`config.mk`:
```
export PLATFORM = asap7
export DESIGN_NAME = cpu_boot_sequencer
export DESIGN_NICKNAME = d
export VERILOG_FILES = /design/src/rtl/boot_seq_pkg.sv /design/src/rtl/boot_run_timer.sv /design/src/rtl/cpu_boot_sequencer.sv
export SDC_FILE = /design/constraint.sdc
export NUM_CORES = 1
export LEC_CHECK = 0
export BUFFER_PORTS_ARGS = -buffer_cell BUFx4_ASAP7_75t_R
export CAP_MARGIN = 20
export CORE_ASPECT_RATIO = 2
export CORE_UTILIZATION = 55
export CORNER = BC
export DETAILED_ROUTE_END_ITERATION = 7
export PLACE_DENSITY = 0.82
export REMOVE_ABC_BUFFERS = 1
export SKIP_LAST_GASP = 1
export SLEW_MARGIN = 20
export SYNTH_ARGS = -nofsm -noshare
export SYNTH_HDL_FRONTEND = slang
export SYNTH_HIERARCHICAL = 1
export SYNTH_MINIMUM_KEEP_SIZE = 0
export SYNTH_SLANG_ARGS = --single-unit
```
`constraint.sdc`:
```
# times in ps, capacitances in fF
create_clock -name clk -period 910 [get_ports clk]
set_input_delay 136.5 -clock clk [delete_from_list [all_inputs] [get_ports clk]]
set_output_delay 136.5 -clock clk [all_outputs]
set_load 1 [all_outputs]
```
`src/rtl/boot_seq_pkg.sv`:
```
// rtl/boot_seq_pkg.sv - shared state encoding and default widths for the boot sequencer
//
// Purpose : state enum and default parameter values used by cpu_boot_sequencer
//           and boot_run_timer.
// Ports   : none (package).
package boot_seq_pkg;

   typedef enum logic [2:0] {
      ST_IDLE  = 3'd0,
      ST_LOAD  = 3'd1,
      ST_RESET = 3'd2,
      ST_RUN   = 3'd3,
      ST_DONE  = 3'd4
   } state_t;

   localparam int INSTR_W_DEF    = 16;
   localparam int ADDR_W_DEF     = 8;
   localparam int RST_CYCLES_DEF = 2;
   localparam int CNT_W_DEF      = 16;

endpackage

```
`src/rtl/boot_run_timer.sv`:
```
// rtl/boot_run_timer.sv - saturating CPU cycle counter with run-budget compare
//
// Purpose : counts enabled CPU cycles during RUN and flags the last budgeted cycle.
// Ports   : clk, rst         - clock, async active-high reset
//           i_clear          - latch i_limit and zero the counter (entering RUN)
//           i_run            - CPU enabled this cycle; count it
//           i_limit          - run budget, 0 = unlimited
//           o_cycle_count    - cycles executed so far (saturating)
//           o_limit_hit      - this is the final budgeted cycle
module boot_run_timer
   import boot_seq_pkg::*;
#(
   parameter int CNT_W = CNT_W_DEF
) (
   input  logic             clk,
   input  logic             rst,
   input  logic             i_clear,
   input  logic             i_run,
   input  logic [CNT_W-1:0] i_limit,
   output logic [CNT_W-1:0] o_cycle_count,
   output logic             o_limit_hit
);

   localparam logic [CNT_W-1:0] ONE = CNT_W'(1);

   logic [CNT_W-1:0] r_count;
   logic [CNT_W-1:0] r_limit;

   always_ff @(posedge clk or posedge rst) begin
      if (rst) begin
         r_count <= '0;
         r_limit <= '0;
      end else if (i_clear) begin
         r_count <= '0;
         r_limit <= i_limit;
      end else if (i_run && (r_count != '1)) begin
         r_count <= r_count + ONE;
      end
   end

   // Hit on the cycle whose count is limit-1, so the edge that leaves RUN
   // completes exactly `limit` enabled cycles.
   assign o_limit_hit   = i_run && (r_limit != '0) && (r_count == (r_limit - ONE));
   assign o_cycle_count = r_count;

endmodule

```
`src/rtl/cpu_boot_sequencer.sv`:
```
// rtl/cpu_boot_sequencer.sv - program load, CPU reset, bounded run and result capture
//
// Purpose : streams loader words into instruction memory with the CPU held in
//           reset, releases reset after RST_CYCLES, runs the CPU for a budget
//           and captures its output port.
// Ports   : clk, rst                 - clock, async active-high reset
//           i_start, i_abort         - sequence control pulses
//           i_run_limit              - run budget (0 = unlimited), sampled leaving RESET
//           i_load_valid/last/data   - loader stream; o_load_ready accepts
//           o_imem_we/addr/wdata     - instruction memory write port
//           o_cpu_rst, o_cpu_en      - CPU reset and clock-enable
//           i_cpu_out, o_result      - CPU output port and captured result
//           o_load_count             - words written by the last load
//           o_cycle_count            - CPU cycles of the current/last run
//           o_busy, o_done           - status
module cpu_boot_sequencer
   import boot_seq_pkg::*;
#(
   parameter int INSTR_W    = INSTR_W_DEF,
   parameter int ADDR_W     = ADDR_W_DEF,
   parameter int RST_CYCLES = RST_CYCLES_DEF,
   parameter int CNT_W      = CNT_W_DEF
) (
   input  logic               clk,
   input  logic               rst,
   input  logic               i_start,
   input  logic               i_abort,
   input  logic [CNT_W-1:0]   i_run_limit,
   input  logic               i_load_valid,
   input  logic               i_load_last,
   input  logic [INSTR_W-1:0] i_load_data,
   output logic               o_load_ready,
   output logic               o_imem_we,
   output logic [ADDR_W-1:0]  o_imem_addr,
   output logic [INSTR_W-1:0] o_imem_wdata,
   output logic               o_cpu_rst,
   output logic               o_cpu_en,
   input  logic [7:0]         i_cpu_out,
   output logic [7:0]         o_result,
   output logic [ADDR_W:0]    o_load_count,
   output logic [CNT_W-1:0]   o_cycle_count,
   output logic               o_busy,
   output logic               o_done
);

   localparam logic [3:0]        RST_INIT = 4'(RST_CYCLES - 1);
   localparam logic [ADDR_W-1:0] ADDR_MAX = '1;

   state_t            r_state;
   state_t            w_next;
   logic [ADDR_W-1:0] r_addr;
   logic [ADDR_W:0]   r_load_count;
   logic [3:0]        r_rst_cnt;
   logic [7:0]        r_result;
   logic              r_cpu_rst;
   logic              r_cpu_en;
   logic              r_busy;
   logic              r_done;

   logic w_hs;
   logic w_start_load;
   logic w_load_exit;
   logic w_run_enter;
   logic w_run_exit;
   logic w_limit_hit;

   always_comb begin
      w_next       = r_state;
      w_hs         = 1'b0;
      w_start_load = 1'b0;
      w_load_exit  = 1'b0;
      w_run_enter  = 1'b0;
      w_run_exit   = 1'b0;
      case (r_state)
         ST_IDLE, ST_DONE: begin
            // start beats abort here; abort alone is ignored in DONE
            if (i_start) begin
               w_next       = ST_LOAD;
               w_start_load = 1'b1;
            end
         end
         ST_LOAD: begin
            if (i_abort) begin
               w_next = ST_IDLE;
            end else if (i_load_valid) begin
               w_hs = 1'b1;
               if (i_load_last || (r_addr == ADDR_MAX)) begin
                  w_next      = ST_RESET;
                  w_load_exit = 1'b1;
               end
            end
         end
         ST_RESET: begin
            if (r_rst_cnt == 4'd0) begin
               w_next      = ST_RUN;
               w_run_enter = 1'b1;
            end
         end
         ST_RUN: begin
            if (i_abort || w_limit_hit) begin
               w_next     = ST_DONE;
               w_run_exit = 1'b1;
            end
         end
         default: w_next = ST_IDLE;
      endcase
   end

   always_ff @(posedge clk or posedge rst) begin
      if (rst) begin
         r_state      <= ST_IDLE;
         r_addr       <= '0;
         r_load_count <= '0;
         r_rst_cnt    <= '0;
         r_result     <= '0;
         r_cpu_rst    <= 1'b1;
         r_cpu_en     <= 1'b0;
         r_busy       <= 1'b0;
         r_done       <= 1'b0;
      end else begin
         r_state   <= w_next;
         // Status outputs are registered from the next state so they line up
         // with the state register without a decode stage on the outputs.
         r_cpu_rst <= !((w_next == ST_RUN) || (w_next == ST_DONE));
         r_cpu_en  <= (w_next == ST_RUN);
         r_busy    <= (w_next == ST_LOAD) || (w_next == ST_RESET) || (w_next == ST_RUN);
         r_done    <= (w_next == ST_DONE);

         if (w_start_load) begin
            r_addr       <= '0;
            r_load_count <= '0;
         end else if (w_hs) begin
            r_load_count <= r_load_count + 1'b1;
            // Hold at the top address so a full load never wraps to 0.
            if (r_addr != ADDR_MAX) begin
               r_addr <= r_addr + 1'b1;
            end
         end

         if (w_load_exit) begin
            r_rst_cnt <= RST_INIT;
         end else if ((r_state == ST_RESET) && (r_rst_cnt != 4'd0)) begin
            r_rst_cnt <= r_rst_cnt - 4'd1;
         end

         if (w_run_exit) begin
            r_result <= i_cpu_out;
         end
      end
   end

   boot_run_timer #(
      .CNT_W (CNT_W)
   ) u_timer (
      .clk           (clk),
      .rst           (rst),
      .i_clear       (w_run_enter),
      .i_run         (r_state == ST_RUN),
      .i_limit       (i_run_limit),
      .o_cycle_count (o_cycle_count),
      .o_limit_hit   (w_limit_hit)
   );

   assign o_load_ready = (r_state == ST_LOAD);
   assign o_imem_we    = w_hs;
   assign o_imem_addr  = r_addr;
   assign o_imem_wdata = i_load_data;
   assign o_cpu_rst    = r_cpu_rst;
   assign o_cpu_en     = r_cpu_en;
   assign o_result     = r_result;
   assign o_load_count = r_load_count;
   assign o_busy       = r_busy;
   assign o_done       = r_done;

endmodule

```
`asap7_excerpts/config.mk`:
```
# Excerpt of asap7/config.mk
# A value set with ?= is a default, which the design's own settings replace.
export DONT_USE_CELLS          = *x1p*_ASAP7* *xp*_ASAP7*
export DONT_USE_CELLS          += SDF* ICG*
export IO_PLACER_H             ?= M4
export IO_PLACER_V             ?= M5
export PLACE_DENSITY ?= 0.60
export MIN_ROUTING_LAYER       ?= M2
export MIN_CLK_ROUTING_LAYER   ?= M4
export MAX_ROUTING_LAYER       ?= M7
```
`asap7_excerpts/tech.lef`:
```
# Excerpt of asap7/lef/asap7_tech_1x_201209.lef
LAYER M1
  TYPE ROUTING ;
  DIRECTION VERTICAL ;
  PITCH 0.036 ;
  WIDTH 0.018 ;
END M1
LAYER M2
  TYPE ROUTING ;
  DIRECTION HORIZONTAL ;
  WIDTH 0.018 ;
  PITCH 0.045 0.036 ;
END M2
LAYER M3
  TYPE ROUTING ;
  DIRECTION VERTICAL ;
  PITCH 0.036 ;
  WIDTH 0.018 ;
END M3
LAYER M4
  TYPE ROUTING ;
  DIRECTION HORIZONTAL ;
  PITCH 0.048 ;
  WIDTH 0.024 ;
END M4
LAYER M5
  TYPE ROUTING ;
  DIRECTION VERTICAL ;
  PITCH 0.048 ;
  WIDTH 0.024 ;
END M5
LAYER M6
  TYPE ROUTING ;
  DIRECTION HORIZONTAL ;
  PITCH 0.064 ;
  WIDTH 0.032 ;
END M6
LAYER M7
  TYPE ROUTING ;
  DIRECTION VERTICAL ;
  PITCH 0.064 ;
  WIDTH 0.032 ;
  TYPE ROUTING ;
  DIRECTION VERTICAL ;
END M7
# Excerpt of asap7/lef/asap7sc7p5t_28_R_1x_220121a.lef
SITE asap7sc7p5t
  CLASS CORE ;
  SIZE 0.054 BY 0.270 ;
END asap7sc7p5t
```
`asap7_excerpts/setRC.tcl`:
```
# Excerpt of asap7/setRC.tcl
# kohm/um and fF/um, for estimates until the routed wires are extracted.
set_layer_rc -layer M2 -resistance 4.62311E-02 -capacitance 1.84542E-01
set_layer_rc -layer M3 -resistance 3.63251E-02 -capacitance 1.53955E-01
set_layer_rc -layer M4 -resistance 2.03083E-02 -capacitance 1.89434E-01
set_layer_rc -layer M5 -resistance 1.93005E-02 -capacitance 1.71593E-01
set_layer_rc -layer M6 -resistance 1.18619E-02 -capacitance 1.76146E-01
set_layer_rc -layer M7 -resistance 1.25311E-02 -capacitance 1.47030E-01
set_wire_rc -signal -resistance 3.23151E-02 -capacitance 1.73323E-01
set_wire_rc -clock -resistance 5.13971E-02 -capacitance 1.44549E-01
```
`asap7_excerpts/cells.lib`:
```
/* An excerpt, not the whole library; the values are those that the flow read. Cells: for some kinds
   of gate, the type with the most total area after synthesis of run 1. Some cells of the worst
   setup path after layout of run 1 are included. Some of that path's arcs have their delay table,
   in full. Further tables are examples, with their first few index points only. Units and nominal
   conditions, the same in each file, are given once. Other cells, attributes and tables are
   omitted. */
/* asap7/lib/NLDM/asap7sc7p5t_INVBUF_RVT_FF_nldm_220122.lib.gz */
library (asap7sc7p5t_INVBUF_RVT_FF_nldm_211120) {
  delay_model : table_lookup;
  capacitive_load_unit (1,ff);
  leakage_power_unit : "1pW";
  time_unit : "1ps";
  voltage_unit : "1V";
  nom_temperature : 0;
  nom_voltage : 0.77;
  operating_conditions (PVT_0P77V_0C) {
    process : 1;
    temperature : 0;
    voltage : 0.77;
  }
  lu_table_template (delay_template_7x7_x1) {
    variable_1 : input_net_transition;
    variable_2 : total_output_net_capacitance;
  }
  cell (BUFx4_ASAP7_75t_R) {
    area : 0.10206;
    pin (Y) {
      direction : output;
      function : "A";
      timing () {
        related_pin : "A";
        timing_sense : positive_unate;
        timing_type : combinational;
        cell_rise (delay_template_7x7_x1) {
          index_1 ("5, 10, 20, 40, 80, 160, 320");
          index_2 ("2.88, 5.76, 11.52, 23.04, 46.08, 92.16, 184.32");
          values ( \
            "17.9418, 20.6091, 25.1072, 33.219, 48.7811, 79.6383, 141.174", \
            "19.4929, 22.2241, 26.7628, 34.855, 50.4022, 81.2992, 142.764", \
            "22.6094, 25.2545, 29.7397, 37.8495, 53.421, 84.278, 145.832", \
            "27.7883, 30.476, 35.002, 43.107, 58.6292, 89.4103, 150.934", \
            "34.7753, 37.6131, 42.2646, 50.5174, 65.9695, 96.7845, 158.318", \
            "43.6238, 46.7362, 51.6279, 59.911, 75.4447, 106.239, 167.872", \
            "54.4614, 57.9455, 63.2893, 71.9323, 87.4687, 118.128, 179.494" \
          );
        }
      }
    }
    pin (A) {
      direction : input;
      capacitance : 0.581966;
    }
  }
  cell (INVx1_ASAP7_75t_R) {
    area : 0.04374;
    leakage_power () {
      value : 32.6162;
    }
    pin (Y) {
      direction : output;
      function : "!A";
      timing () {
        related_pin : "A";
        timing_sense : negative_unate;
        timing_type : combinational;
        cell_fall (delay_template_7x7_x1) {
          index_1 ("5, 10, 20, 40, 80, 160, 320");
          index_2 ("0.72, 1.44, 2.88, 5.76, 11.52, 23.04, 46.08");
          values ( \
            "4.69356, 6.37879, 9.72935, 16.3992, 29.7051, 56.2699, 109.458", \
            "5.91043, 7.93671, 11.3697, 17.9746, 31.2557, 57.8164, 110.967", \
            "7.4414, 10.1602, 14.3589, 21.2492, 34.4354, 61.0358, 114.182", \
            "9.35102, 13.0167, 18.6943, 27.2499, 40.9069, 67.4718, 120.526", \
            "11.6061, 16.525, 24.021, 35.6269, 53.035, 80.1167, 133.667", \
            "14.0438, 20.6049, 30.6629, 45.8437, 69.4384, 104.651, 159.314", \
            "15.9662, 24.7547, 38.2493, 58.9832, 90.5531, 137.12, 207.424" \
          );
        }
      }
    }
    pin (A) {
      direction : input;
      capacitance : 0.683716;
    }
  }
}
/* asap7/lib/NLDM/asap7sc7p5t_OA_RVT_FF_nldm_211120.lib.gz */
library (asap7sc7p5t_OA_RVT_FF_nldm_211120) {
  cell (OA21x2_ASAP7_75t_R) {
    area : 0.10206;
    leakage_power () {
      value : 118.393;
    }
    pin (Y) {
      direction : output;
      function : "(A1 * B) + (A2 * B)";
    }
    pin (A1) {
      direction : input;
      capacitance : 0.618357;
    }
    pin (A2) {
      direction : input;
      capacitance : 0.64849;
    }
    pin (B) {
      direction : input;
      capacitance : 0.636321;
    }
  }
}
/* asap7/lib/NLDM/asap7sc7p5t_SIMPLE_RVT_FF_nldm_211120.lib.gz */
library (asap7sc7p5t_SIMPLE_RVT_FF_nldm_250407) {
  lu_table_template (delay_template_7x7) {
    variable_1 : input_net_transition;
    variable_2 : total_output_net_capacitance;
  }
  cell (NAND2x1_ASAP7_75t_R) {
    area : 0.08748;
    cell_leakage_power : 73.0228;
    leakage_power () {
      value : 73.0228;
    }
    pin (Y) {
      direction : output;
      function : "(!A) + (!B)";
    }
    pin (A) {
      direction : input;
      capacitance : 1.07898;
    }
    pin (B) {
      direction : input;
      capacitance : 1.08055;
    }
  }
  cell (OR5x2_ASAP7_75t_R) {
    area : 0.13122;
    pin (Y) {
      direction : output;
      function : "(A) + (B) + (C) + (D) + (E)";
      timing () {
        related_pin : "E";
        timing_sense : positive_unate;
        timing_type : combinational;
        cell_fall (delay_template_7x7) {
          index_1 ("5, 10, 20, 40, 80, 160, 320");
          index_2 ("1.44, 2.88, 5.76, 11.52, 23.04, 46.08, 92.16");
          values ( \
            "38.7573, 42.3403, 48.0643, 57.3065, 72.8786, 100.977, 154.95", \
            "39.629, 43.2119, 48.9314, 58.1752, 73.7718, 101.849, 155.817", \
            "41.0687, 44.6497, 50.3752, 59.6173, 75.1861, 103.284, 157.262", \
            "43.5211, 47.094, 52.8211, 62.0677, 77.6479, 105.745, 159.718", \
            "46.9459, 50.6032, 56.4196, 65.7553, 81.4581, 109.614, 163.574", \
            "51.8719, 55.6202, 61.5951, 71.183, 87.1176, 115.505, 169.602", \
            "60.4413, 64.4383, 70.7547, 80.7587, 97.1399, 125.764, 180.017" \
          );
        }
      }
    }
    pin (A) {
      direction : input;
      capacitance : 0.567263;
    }
    pin (B) {
      direction : input;
      capacitance : 0.522543;
    }
    pin (C) {
      direction : input;
      capacitance : 0.520554;
    }
    pin (D) {
      direction : input;
      capacitance : 0.52043;
    }
    pin (E) {
      direction : input;
      capacitance : 0.562403;
    }
  }
  cell (XNOR2x2_ASAP7_75t_R) {
    area : 0.16038;
    cell_leakage_power : 154.365;
    leakage_power () {
      value : 154.365;
    }
    pin (Y) {
      direction : output;
      function : "(A * B) + (!A * !B)";
    }
    pin (A) {
      direction : input;
      capacitance : 1.08224;
    }
    pin (B) {
      direction : input;
      capacitance : 1.01434;
    }
  }
}
/* asap7/lib/NLDM/asap7sc7p5t_SEQ_RVT_FF_nldm_220123.lib */
library (asap7sc7p5t_SEQ_RVT_FF_nldm_220123) {
  power_lut_template (passive_power_template_7x1) {
    variable_1 : input_transition_time;
  }
  cell (DFFASRHQNx1_ASAP7_75t_R) {
    area : 0.37908;
    leakage_power () {
      value : 190.671;
    }
    pin (QN) {
      direction : output;
      function : "IQN";
    }
    pin (CLK) {
      direction : input;
      capacitance : 0.503152;
      internal_power () {
        when : "(!D * !RESETN * !SETN * !QN)";
        rise_power (passive_power_template_7x1) {
          index_1 ("5, 10");
          values ( \
            "0.3345, 0.32966" \
          );
        }
      }
    }
    pin (D) {
      direction : input;
      capacitance : 0.623429;
    }
    pin (RESETN) {
      direction : input;
      capacitance : 0.802909;
    }
    pin (SETN) {
      direction : input;
      capacitance : 1.16446;
    }
    ff (IQN,IQNN) {
      clear : "!SETN";
      clocked_on : "CLK";
      next_state : "!D";
      preset : "!RESETN";
    }
  }
}
```
; Use of the excerpt's cells after synthesis of run 1
[synth_cell_usage]
columns = cell_type, count, area_um2
row1 = DFFASRHQNx1, 67, 25.398
row2 = OA21x2, 32, 3.266
row3 = NAND2x1, 35, 3.062
row4 = INVx1, 59, 2.581
row5 = XNOR2x2, 15, 2.406
row6 = OR5x2, 1, 0.131
row7 = other types (32), 206, 21.578
row8 = all cells, 415, 58.422

; Worst setup path after layout of run 1, arc by arc
; With extracted wires. A load is pins plus wire; the timer also models wire resistance, so a delay can differ from the table's value at that load.
[layout_path_start]
path_type = input -> output
input_arrival_ps = 136.5
[layout_path_arcs]
columns = cell_type, pins, edge_in_out, wire_delay_in_ps, input_slew_ps, output_load_fF, cell_delay_ps
row1 = BUFx4, A to Y, rise to rise, 0.0, 0.1, 0.72, 14.5
row2 = INVx1, A to Y, rise to fall, 0.1, 6.7, 1.37, 6.7
row3 = OR5x2, E to Y, fall to fall, 0.1, 8.8, 12.04, 57.8
row4 = INVx2, A to Y, fall to rise, 1.3, 43.6, 6.74, 23.1
row5 = BUFx4, A to Y, rise to rise, 0.2, 30.5, 1.18, 23.7
[layout_path_end]
arrival_time_ps = 264.1
t_required_ps = 773.5
path_slack_ps = 509.4

==> results of run 1 <==
[kinds of logic after synthesis]
| logic type | Yosys count |
|---|---|
| xor gates and xnor gates | 34 |
| AOI/OAI and AO/OA | 64 |
| other | 2 |
| DFF | 67 |
| buffers and inverters | 95 |
| and+or+nand+nor | 153 |
[sequential cells by signal, indices dropped and copies added, names as in the netlist]
name and count:
r_rst_cnt 4, o_cpu_en 1, r_state 2, o_cpu_rst 1
o_load_count 9, o_result 8, u_timer/r_limit 16, o_done 1
o_busy 1, o_imem_addr 8, u_timer/o_cycle_count 16
[power groups by stage]
stage | clock network, mW | logic, mW | registers (mW)
after floorplan | 0 | 0.168 | 0.166
after global placement | 0 | 0.209 | 0.170
after detailed placement | 0 | 0.211 | 0.171
after CTS | 0.0938 | 0.212 | 0.169
after global routing | 0.0970 | 0.220 | 0.171
final | 0.0926 | 0.211 | 0.169
[metal layers]
| metal | part of all wire (%) | GRT usage [%] |
|---|---|---|
| M7 | 0 | 0 |
| M6 | 0.99 | 1.14 |
| M5 | 3.9 | 2.81 |
| M4 | 9.1 | 3.59 |
| M3 | 56 | 20.6 |
| M2 | 29 | 16.3 |
[cells in the mapped netlist, drive strengths merged]
library cell | count | area, um^2
AO32 | 1 | 0.117
AO21 | 4 | 0.350
TIEHI | 2 | 0.0875
NAND3 | 1 | 0.160
OR2 | 7 | 0.642
AND3 | 27 | 2.39
AND5 | 5 | 0.758
AND4 | 9 | 0.948
AND2 | 16 | 1.69
AO22 | 2 | 0.262
OA211 | 5 | 0.583
INV | 62 | 2.80
OR3 | 21 | 1.91
AOI22 | 1 | 0.146
NOR2 | 11 | 0.962
OA21 | 32 | 3.27
NAND2 | 35 | 3.06
XNOR2 | 23 | 3.81
XOR2 | 11 | 1.76
DFFASRHQN | 67 | 25.4
BUF | 33 | 2.81
OAI21 | 17 | 1.98
OR4 | 14 | 1.46
OR5 | 7 | 0.831
AOI21 | 2 | 0.233
[critical path, cell delays in order]
cell and delay (ps):
BUFx4 14, INVx1 7, OR5x2 58, INVx2 23
BUFx4 24
[cell usage in the layout (no fill, tap or decap), drive strengths merged, types with 9 or more instances in the layout]
master,count
BUF,91
TIEHI,67
OR3,21
AND4,9
NAND2,35
XNOR2,23
AND3,27
INV,64
DFFASRHQN,67
OA21,32
OR4,14
OAI21,17
XOR2,11
AND2,16
NOR2,11
[final cells by class]
| cell class | instances | share of cell area (%) |
|---|---|---|
| multi-input cells | 251 | 38.3 |
| well taps | 106 | 4.33 |
| inverters | 62 | 3.92 |
| repair buffers | 77 | 11.0 |
| tie cells | 67 | 4.10 |
| flip-flops and latches | 67 | 35.6 |
| clock inverters | 2 | 0.225 |
| clock buffers | 14 | 2.61 |
[through the flow]
stage	instance area, um^2	util (%)	instances
global placement	69.4	67.0	630
finish	71.4	69.0	646
global route	71.4	69.0	646
detailed placement	69.4	67.0	630
CTS	71.4	69.0	646
floorplan	58.5	-	447
[final timing paths]
| kind | end | cells after the start |
|---|---|---|
| setup / recovery | o_imem_we | 5 |
| max in group asynchronous | o_cpu_rst | 2 |
| hold reg to reg | r_rst_cnt[3] | 1 |
| hold / removal | r_rst_cnt[3] | 1 |
| setup reg to reg | o_result[3] | 10 |
| min in group asynchronous | u_timer/o_cycle_count[1] | 2 |
==> metrics.md, run 1 <==
| Metric | Value |
|---|---|
| Core area | `104 um^2` |
| Post-CTS Setup Inserts | `0` |
| Final-report hold violation count | `0` |
| Static leakage | `38.0 nW` |
| Status | `complete, no violations` |
| Clock sinks | `67` |
| Worst Tran Pin Value | `219 ps` |
| Hpwl dp | `889 um` |
| Die area | `154 um^2` |
| Critical path endpoint category | `output pin` |
| Post-route setup slack | `509 ps` |
| Rows | `53` |
| Launch point of the worst hold path | `r_rst_cnt[3]` |
| R2R setup slack | `548 ps` |
| Mapped Area | `58.4 um^2` |
| Fraction of layout cells with a size suffix above 1 | `36.1%` |
| Drt pass-1 iters | `4` |
| Hold Path Class | `flip-flop to flip-flop` |
| Skew-Pair Late Insertion Delay | `46 ps` |
| CTS max path bufs | `2` |
| Seq pwr share | `35.7%` |
| PD cells | `6620 nW/um^2` |
| Post-synthesis xor/xnor area fraction | `9.53%` |
| GRT Total Usage | `9.10%` |
| DIE WIDTH | `9.29 um` |
| Comb pwr share | `44.7%` |
| CTS tree | `built` |
| CTS Hold Bufs | `0` |
| Worst hold margin | `36.5 ps` |
| CTS resizes | `0` |
| H-tree levels | `3` |
| Dpl ws | `511 ps` |
| Compound-Gate Fraction of Synth Area | `11.9%` |
| First-pass GRT wire length | `1840 um` |
| Max-Cap Viols | `0` |
| Synth Warn # | `33` |
| CTS Root Cell | `BUFx4` |
| Switch Pwr | `0.165 mW` |
| Clk slew on worst S/H paths | `16 ps` |
| Fmax | `2500 MHz` |
| Simple-gate share of the synthesized area | `25.4%` |
| Clock group share of total power | `19.6%` |
| Die height | `16.6 um` |
| Vias in the first global route | `3864` |
| Sequential cell area | `25.4 um^2` |
| Routed Antenna Nets | `0` |
| Adder-Cell Fraction of Synth Area | `0%` |
| DR WL M4 | `101 um` |
| Sequential cell area fraction in the yosys report | `43.5%` |
| IO Pins | `109` |
| Remaining DRCs | `0` |
| Pint | `0.308 mW` |
| Crit-path max FO | `14` |
| Largest net degree at the start of global routing | `48` |
| Fin crit share | `44.0%` |
| Critical R2R Launch | `u_timer/r_limit[0]` |
| Power, Total | `0.473 mW` |
| Initial Utilization | `56.4%` |
| WL final | `1120 um` |
| IO Port Bufs | `76` |
| Minimum clock period after layout | `401 ps` |
| Mapped Avg Cell Area | `0.141 um^2` |
| # diodes | `0` |
| Final setup violation count | `0` |
| Arrival time worst endpoint | `264 ps` |
| CTS buffer count | `9` |
| RSZ-0062 raised after global routing | `false` |
| Sw Share | `34.8%` |
| Fill cells | `586` |
| Worst Clk Skew | `3.21 ps` |
| Via-per-instance ratio | `6.22` |
| Pins Over Slew Limit | `0` |
| Nets | `581` |
| Crit path from | `i_load_valid` |
| Cells after Synth | `415` |
| FF+latch count, synth | `67` |
| Routed M2 length | `329 um` |
| Largest family of logic cells by synthesized area | `simple AND/OR/NAND/NOR gates` |
| Vias | `4017` |
| Multi-input combinational cell area | `27.3 um^2` |
| Worst VDD drop | `1.43 mV` |
| Total grt overflow | `0` |
| DR iter-0 viols | `96` |
| Final TNS setup | `0 ps` |
| Wire length per cell | `1.73 um` |
| GP Congestion | `0.584` |
| Synth cell types | `38` |
| Worst EP required | `774 ps` |
| Worst setup SP type | `input port` |
| Area growth syn-to-layout | `22.2%` |
| Max-slew headroom | `31.6%` |
| CP Class | `input port to output pin` |
| M3 routed WL | `630 um` |
Power figures use the tool's default switching activity.
==> run 2, diff against run 1 <==
- clock period: 910 -> 370 ps (I/O delays scaled with it)
==> run 2 against run 1 <==
  * Die area did not move
  * Sequential share of layout area increased by 0.073 points
  * Clock power increased by 91%
  * Critical path depth is 6 higher
  * Critical endpoint is now r_rst_cnt[0]
  * Global-route usage barely moved
  * Largest power group unchanged
==> metrics.md, run 2 (synthesis gave the netlist of run 1 again) <==
| Metric | Value |
|---|---|
| Wire length per cell | `1.74 um (+0.79%)` |
| Routed Antenna Nets | `0 (unchanged)` |
| Worst hold margin | `27.2 ps (-9.30 ps)` |
| Remaining DRCs | `0 (unchanged)` |
| Fill cells | `535 (-8.7%)` |
| Initial Utilization | `56.4% (unchanged)` |
| DR iter-0 viols | `61 (-36%)` |
| Crit-path max FO | `6 (-8)` |
| Core area | `104 um^2 (unchanged)` |
| Worst Clk Skew | `3.15 ps (-0.0637 ps)` |
| Commonest cells after routing, fill and taps aside | `BUFx4 (85), DFFASRHQNx1 (67), TIEHIx1 (67), INVx1 (59), NAND2x1 (35)` |
| CTS resizes | `0 (unchanged)` |
| IO Port Bufs | `76 (unchanged)` |
| Critical path endpoint category | `flip-flop` |
| Drt pass-1 iters | `4 (unchanged)` |
| Minimum clock period after layout | `336 ps` |
| Vias | `4018 (+0.025%)` |
| Routed M2 length | `323 um (-1.8%)` |
| DR WL M4 | `99 um (-2.0%)` |
| # diodes | `0 (unchanged)` |
| Die area | `154 um^2 (unchanged)` |
| CTS Hold Bufs | `0 (unchanged)` |
| CTS tree | `built` |
| IO Pins | `109 (unchanged)` |
| Arrival time worst endpoint | `368 ps (+104 ps)` |
| First-pass GRT wire length | `1830 um (-0.38%)` |
| Hold Path Class | `input port to flip-flop` |
| Final setup violation count | `0 (unchanged)` |
| Rows | `53 (unchanged)` |
| Die height | `16.6 um (unchanged)` |
| Area growth syn-to-layout | `22.0%` |
| WL final | `1130 um (+1.3%)` |
| Skew-Pair Late Insertion Delay | `46 ps (about the same)` |
| CTS buffer count | `9 (unchanged)` |
| Fin crit share | `90.9%` |
| Worst VDD drop | `4.17 mV (+190%)` |
| Hpwl dp | `921 um (+3.6%)` |
| Worst Tran Pin Value | `202 ps (-16.6 ps)` |
| Clock sinks | `67 (unchanged)` |
| Worst EP required | `401 ps (-372 ps)` |
| Final TNS setup | `0 ps (unchanged)` |
| Max-slew headroom | `36.8% (+5.2 points)` |
| Status | `complete, no violations` |
| Clk slew on worst S/H paths | `16 ps (about the same)` |
| CP Class | `flip-flop to flip-flop` |
| Fraction of layout cells with a size suffix above 1 | `36.5% (+0.35 points)` |
| GP Congestion | `0.586 (+0.45%)` |
| Vias in the first global route | `3924 (+1.6%)` |
| RSZ-0062 raised after global routing | `false` |
| DIE WIDTH | `9.29 um (unchanged)` |
| Post-CTS Setup Inserts | `0 (unchanged)` |
| Total grt overflow | `0 (unchanged)` |
| Most common cell after layout, fill and taps aside | `BUFx4` |
| H-tree levels | `3 (unchanged)` |
| Final Util | `68.8% (-0.14 points)` |
| Static leakage | `38.1 nW (+0.24%)` |
| CTS Root Cell | `BUFx4` |
| M3 routed WL | `647 um (+2.7%)` |
| Via-per-instance ratio | `6.19 (-0.44%)` |
| Nets | `586 (+0.86%)` |
| Fmax | `2970 MHz` |
| GRT Total Usage | `9.13% (+0.028 points)` |
| PD cells | `15600 nW/um^2 (+140%)` |
| CTS max path bufs | `2 (unchanged)` |
| Worst setup SP type | `flip-flop` |
| Max-Cap Viols | `0 (unchanged)` |
| Power, Total | `1.11 mW (+140%)` |
| Pins Over Slew Limit | `0 (unchanged)` |
| Largest net degree at the start of global routing | `33 (-31%)` |
| Final-report hold violation count | `0 (unchanged)` |
[run 2: final timing paths]
kind	start	to	slack [ps]	depth (start not counted)
max in group asynchronous	rst	o_imem_addr[3]	260	3
max	u_timer/r_limit[0]	r_rst_cnt[0]	34	11
min	i_run_limit[3]	u_timer/r_limit[3]	27	2
max reg2reg	u_timer/r_limit[0]	r_rst_cnt[0]	34	11
min in group asynchronous	rst	o_result[0]	40	2
min reg2reg	r_rst_cnt[3]	r_rst_cnt[3]	40	1
[run 2: area by class of cell]
cell class              count  area [um^2]  share of cell area [%]
clock buffers              12         1.30                    1.82
clock inverters             2        0.146                   0.205
inverters                  62         2.80                    3.93
multi-input cells         251         27.3                    38.3
flip-flops and latches     67         25.4                    35.6
well taps                 106         3.09                    4.34
tie cells                  67         2.93                    4.11
repair buffers             82         8.28                    11.6
[run 2: stage by stage]
| stage | instance area, um^2 | worst slack (ps) | std cells |
|---|---|---|---|
| floorplan | 58.5 | 37.9 | 447 |
| global placement | 69.8 | 44.7 | 635 |
| detailed placement | 69.8 | 38.1 | 635 |
| CTS | 71.3 | 35.4 | 649 |
| global route | 71.3 | 23.4 | 649 |
| finish | 71.3 | 33.6 | 649 |
[run 2: power breakdown]
group	leakage, nW	switching [mW]	internal (mW)
sequential	7.24	0.0993	0.318
clock	1.10	0.0915	0.0857
combinational	29.7	0.209	0.312
[run 2: per-layer routing]
layer / up-vias / track usage (%) / share of wire, %
M6: 4 / 1.09 / 1.1
M2: 2192 / 15.5 / 29
M5: 18 / 3.05 / 4.2
M4: 60 / 3.59 / 8.8
M7: - / 0 / 0
M1: 1522 / - / -
M3: 222 / 21.3 / 57
[run 2: critical path: stages (launching register included)]
cell and delay [ps]:
DFFASRHQNx1 57, AND4x2 41, AND3x1 26, XNOR2x2 23, AND5x1 27, AND4x1 21
AND4x1 23, NOR2x1 11, AND4x1 17, OR3x1 32, NOR2x1 21, OA21x2 20
==> run 3, diff against run 2 <==
- CELL_PAD_IN_SITES_DETAIL_PLACEMENT: default -> 1
- CELL_PAD_IN_SITES_GLOBAL_PLACEMENT: default -> 1
- CORE_UTILIZATION: 55 -> 43
- GPL_TIMING_DRIVEN: default -> 0
- PLACE_DENSITY: 0.82 -> default
- PLACE_DENSITY_LB_ADDON: default -> 0.1
==> run 3 against run 2 <==
  * First-iteration DRC count is 48% higher
  * Cell count rose by 1.8%
  * Combinational power rose by 1%
  * Wire length rose by 7.3%
  * Critical endpoint is now o_result[6]
  * Core utilization decreased by 15 points
  * Clock power increased by 18%
  * Worst hold slack worse by 15 ps
  * Non-clock buffer count decreased by 4
  * Global-route usage fell by 0.91 points
  * Sequential share of layout area is 0.38 points lower
  * Clock-buffer cell count is the same
  * Fmax decreased by 3.0%
==> metrics.md, run 3 (synthesis gave the netlist of run 1 again) <==
| Metric | Value |
|---|---|
| Status | `complete, no violations` |
| Final TNS setup | `0 ps (unchanged)` |
| # diodes | `0 (unchanged)` |
| PD cells | `15900 nW/um^2 (+1.8%)` |
| Fraction of layout cells with a size suffix above 1 | `36.6% (+0.13 points)` |
| Critical path endpoint category | `flip-flop` |
| Final-report hold violation count | `0 (unchanged)` |
| Via-per-instance ratio | `6.01 (-2.9%)` |
| Clock sinks | `67 (unchanged)` |
| RSZ-0062 raised after global routing | `false` |
| Rows | `60 (+13%)` |
| Routed Antenna Nets | `0 (unchanged)` |
| Wire length per cell | `1.83 um (+5.3%)` |
| Routed M2 length | `355 um (+9.9%)` |
| GRT Total Usage | `8.21% (-0.91 points)` |
| Hpwl dp | `971 um (+5.4%)` |
| Final setup violation count | `0 (unchanged)` |
| Die height | `18.5 um (+12%)` |
| IO Pins | `109 (unchanged)` |
| Hold Path Class | `input port to async pin` |
| Clk slew on worst S/H paths | `18 ps (about the same)` |
| Placed cell area | `69.7 um^2 (-0.15%)` |
| Die area | `189 um^2 (+23%)` |
| Vias | `3975 (-1.1%)` |
| Fmax | `2880 MHz (-3.0%)` |
| Vias in the first global route | `4057 (+3.4%)` |
| Area growth syn-to-layout | `23.3%` |
| CTS max path bufs | `2 (unchanged)` |
| Commonest cells after routing, fill and taps aside | `BUFx4 (85), DFFASRHQNx1 (67), TIEHIx1 (67), INVx1 (58), NAND2x1 (35)` |
| CTS Root Cell | `BUFx4` |
| Fin crit share | `93.7% (+2.8 points)` |
| Worst VDD drop | `3.02 mV (-28%)` |
| DR iter-0 viols | `90 (+48%)` |
| Max-slew headroom | `37.8% (+0.96 points)` |
| Arrival time worst endpoint | `381 ps (+13 ps)` |
| Total grt overflow | `0 (unchanged)` |
| Pins Over Slew Limit | `0 (unchanged)` |
| Final Util | `54.2% (-15 points)` |
| CTS buffer count | `9 (unchanged)` |
| Max-Cap Viols | `0 (unchanged)` |
| CTS tree | `built` |
| DR WL M4 | `78 um (-21%)` |
| Worst EP required | `404 ps (+3 ps)` |
| WL final | `1210 um (+7.3%)` |
| First-pass GRT wire length | `1940 um (+6.2%)` |
| Skew-Pair Late Insertion Delay | `47 ps (about the same)` |
| Largest net degree at the start of global routing | `48 (+45%)` |
| CP Class | `flip-flop to flip-flop` |
| Worst Clk Skew | `3.41 ps (+0.258 ps)` |
| Cell area after layout | `72.0 um^2 (+1.1%)` |
| Worst setup SP type | `flip-flop` |
| GP Congestion | `0.527 (-10%)` |
| Static leakage | `38.1 nW (+0.15%)` |
| Core area | `133 um^2 (+28%)` |
| IO Port Bufs | `76 (unchanged)` |
| Worst Tran Pin Value | `199 ps (-3.06 ps)` |
| Crit-path max FO | `17 (+11)` |
| Worst hold margin | `11.9 ps (-15.3 ps)` |
| Minimum clock period after layout | `347 ps (+10.3 ps)` |
| M3 routed WL | `717 um (+11%)` |
| DIE WIDTH | `10.2 um (+10%)` |
| Nets | `582 (-0.68%)` |
| Most common cell after layout, fill and taps aside | `BUFx4` |
| Drt pass-1 iters | `4 (unchanged)` |
| Remaining DRCs | `0 (unchanged)` |
| R2R setup slack | `23 ps (-10 ps)` |
| Initial Utilization | `43.9% (-12 points)` |
| H-tree levels | `3 (unchanged)` |
==> run 3: cell count changes in the layout (fill, tap and decap cells not counted), sizes merged <==
cell  previous run  this run
INV             64        66
BUF             94        90
==> run 3: final timing paths <==
path / startpoint / cells after the start / end
setup / recovery: u_timer/r_limit[0] / 10 / o_result[6]
hold / removal: rst / 2 / o_result[6]
setup reg to reg: u_timer/r_limit[0] / 10 / o_result[6]
hold reg to reg: r_rst_cnt[3] / 1 / r_rst_cnt[3]
max in group asynchronous: rst / 2 / u_timer/o_cycle_count[8]
min in group clk: i_cpu_out[2] / 2 / o_result[2]
==> run 3: worst max-delay path: stages, from the launching register on <==
cell and delay [ps]:
DFFASRHQNx1 59, AND4x2 42, AND3x1 26, XNOR2x2 23, AND5x1 27, AND4x1 21
AND4x1 24, NOR2x1 12, OR4x2 55, NAND2x1 16, OA21x2 17
==> run 3: where the power goes <==
group / switching [mW] / internal (mW) / leakage [nW]
combinational: 0.214 / 0.311 / 29.4
clock: 0.106 / 0.102 / 1.44
sequential: 0.0970 / 0.317 / 7.24
==> run 3: what timing repair did <==
item | in CTS | in global routing
endpoints found under the setup margin | 0 | 8
hold buffers | 0 | 0
setup buffers | 0 | 0
resized for setup | 0 | 1
==> run 3: metal layers <==
layer | track usage (%) | part of all wire [%] | vias to the layer above
M1 | - | - | 1518
M2 | 13.5 | 29 | 2234
M3 | 19.8 | 59 | 140
M4 | 2.91 | 6.4 | 71
M5 | 2.65 | 4.3 | 12
M6 | 0.667 | 0.66 | 0
M7 | 0 | 0 | -
==> run 3: layout make-up <==
type | count | area (um^2)
Fill cell | 972 | 60.9
Multi-Input combinational cell | 251 | 27.3
Sequential cell | 67 | 25.4
Timing Repair Buffer | 78 | 8.22
Tap cell | 120 | 3.50
Tie cell | 67 | 2.93
Inverter | 62 | 2.81
Clock buffer | 12 | 1.44
Clock inverter | 4 | 0.379
==> run 3: stage by stage <==
step           worst slack, ps  power (mW)  cells
2_1_floorplan             37.9       0.821    447
3_3_place_gp              16.0       0.939    643
3_5_place_dp              10.6       0.947    643
4_1_cts                   7.38        1.15    659
5_1_grt                   13.9        1.19    661
6_report                  23.3        1.15    661
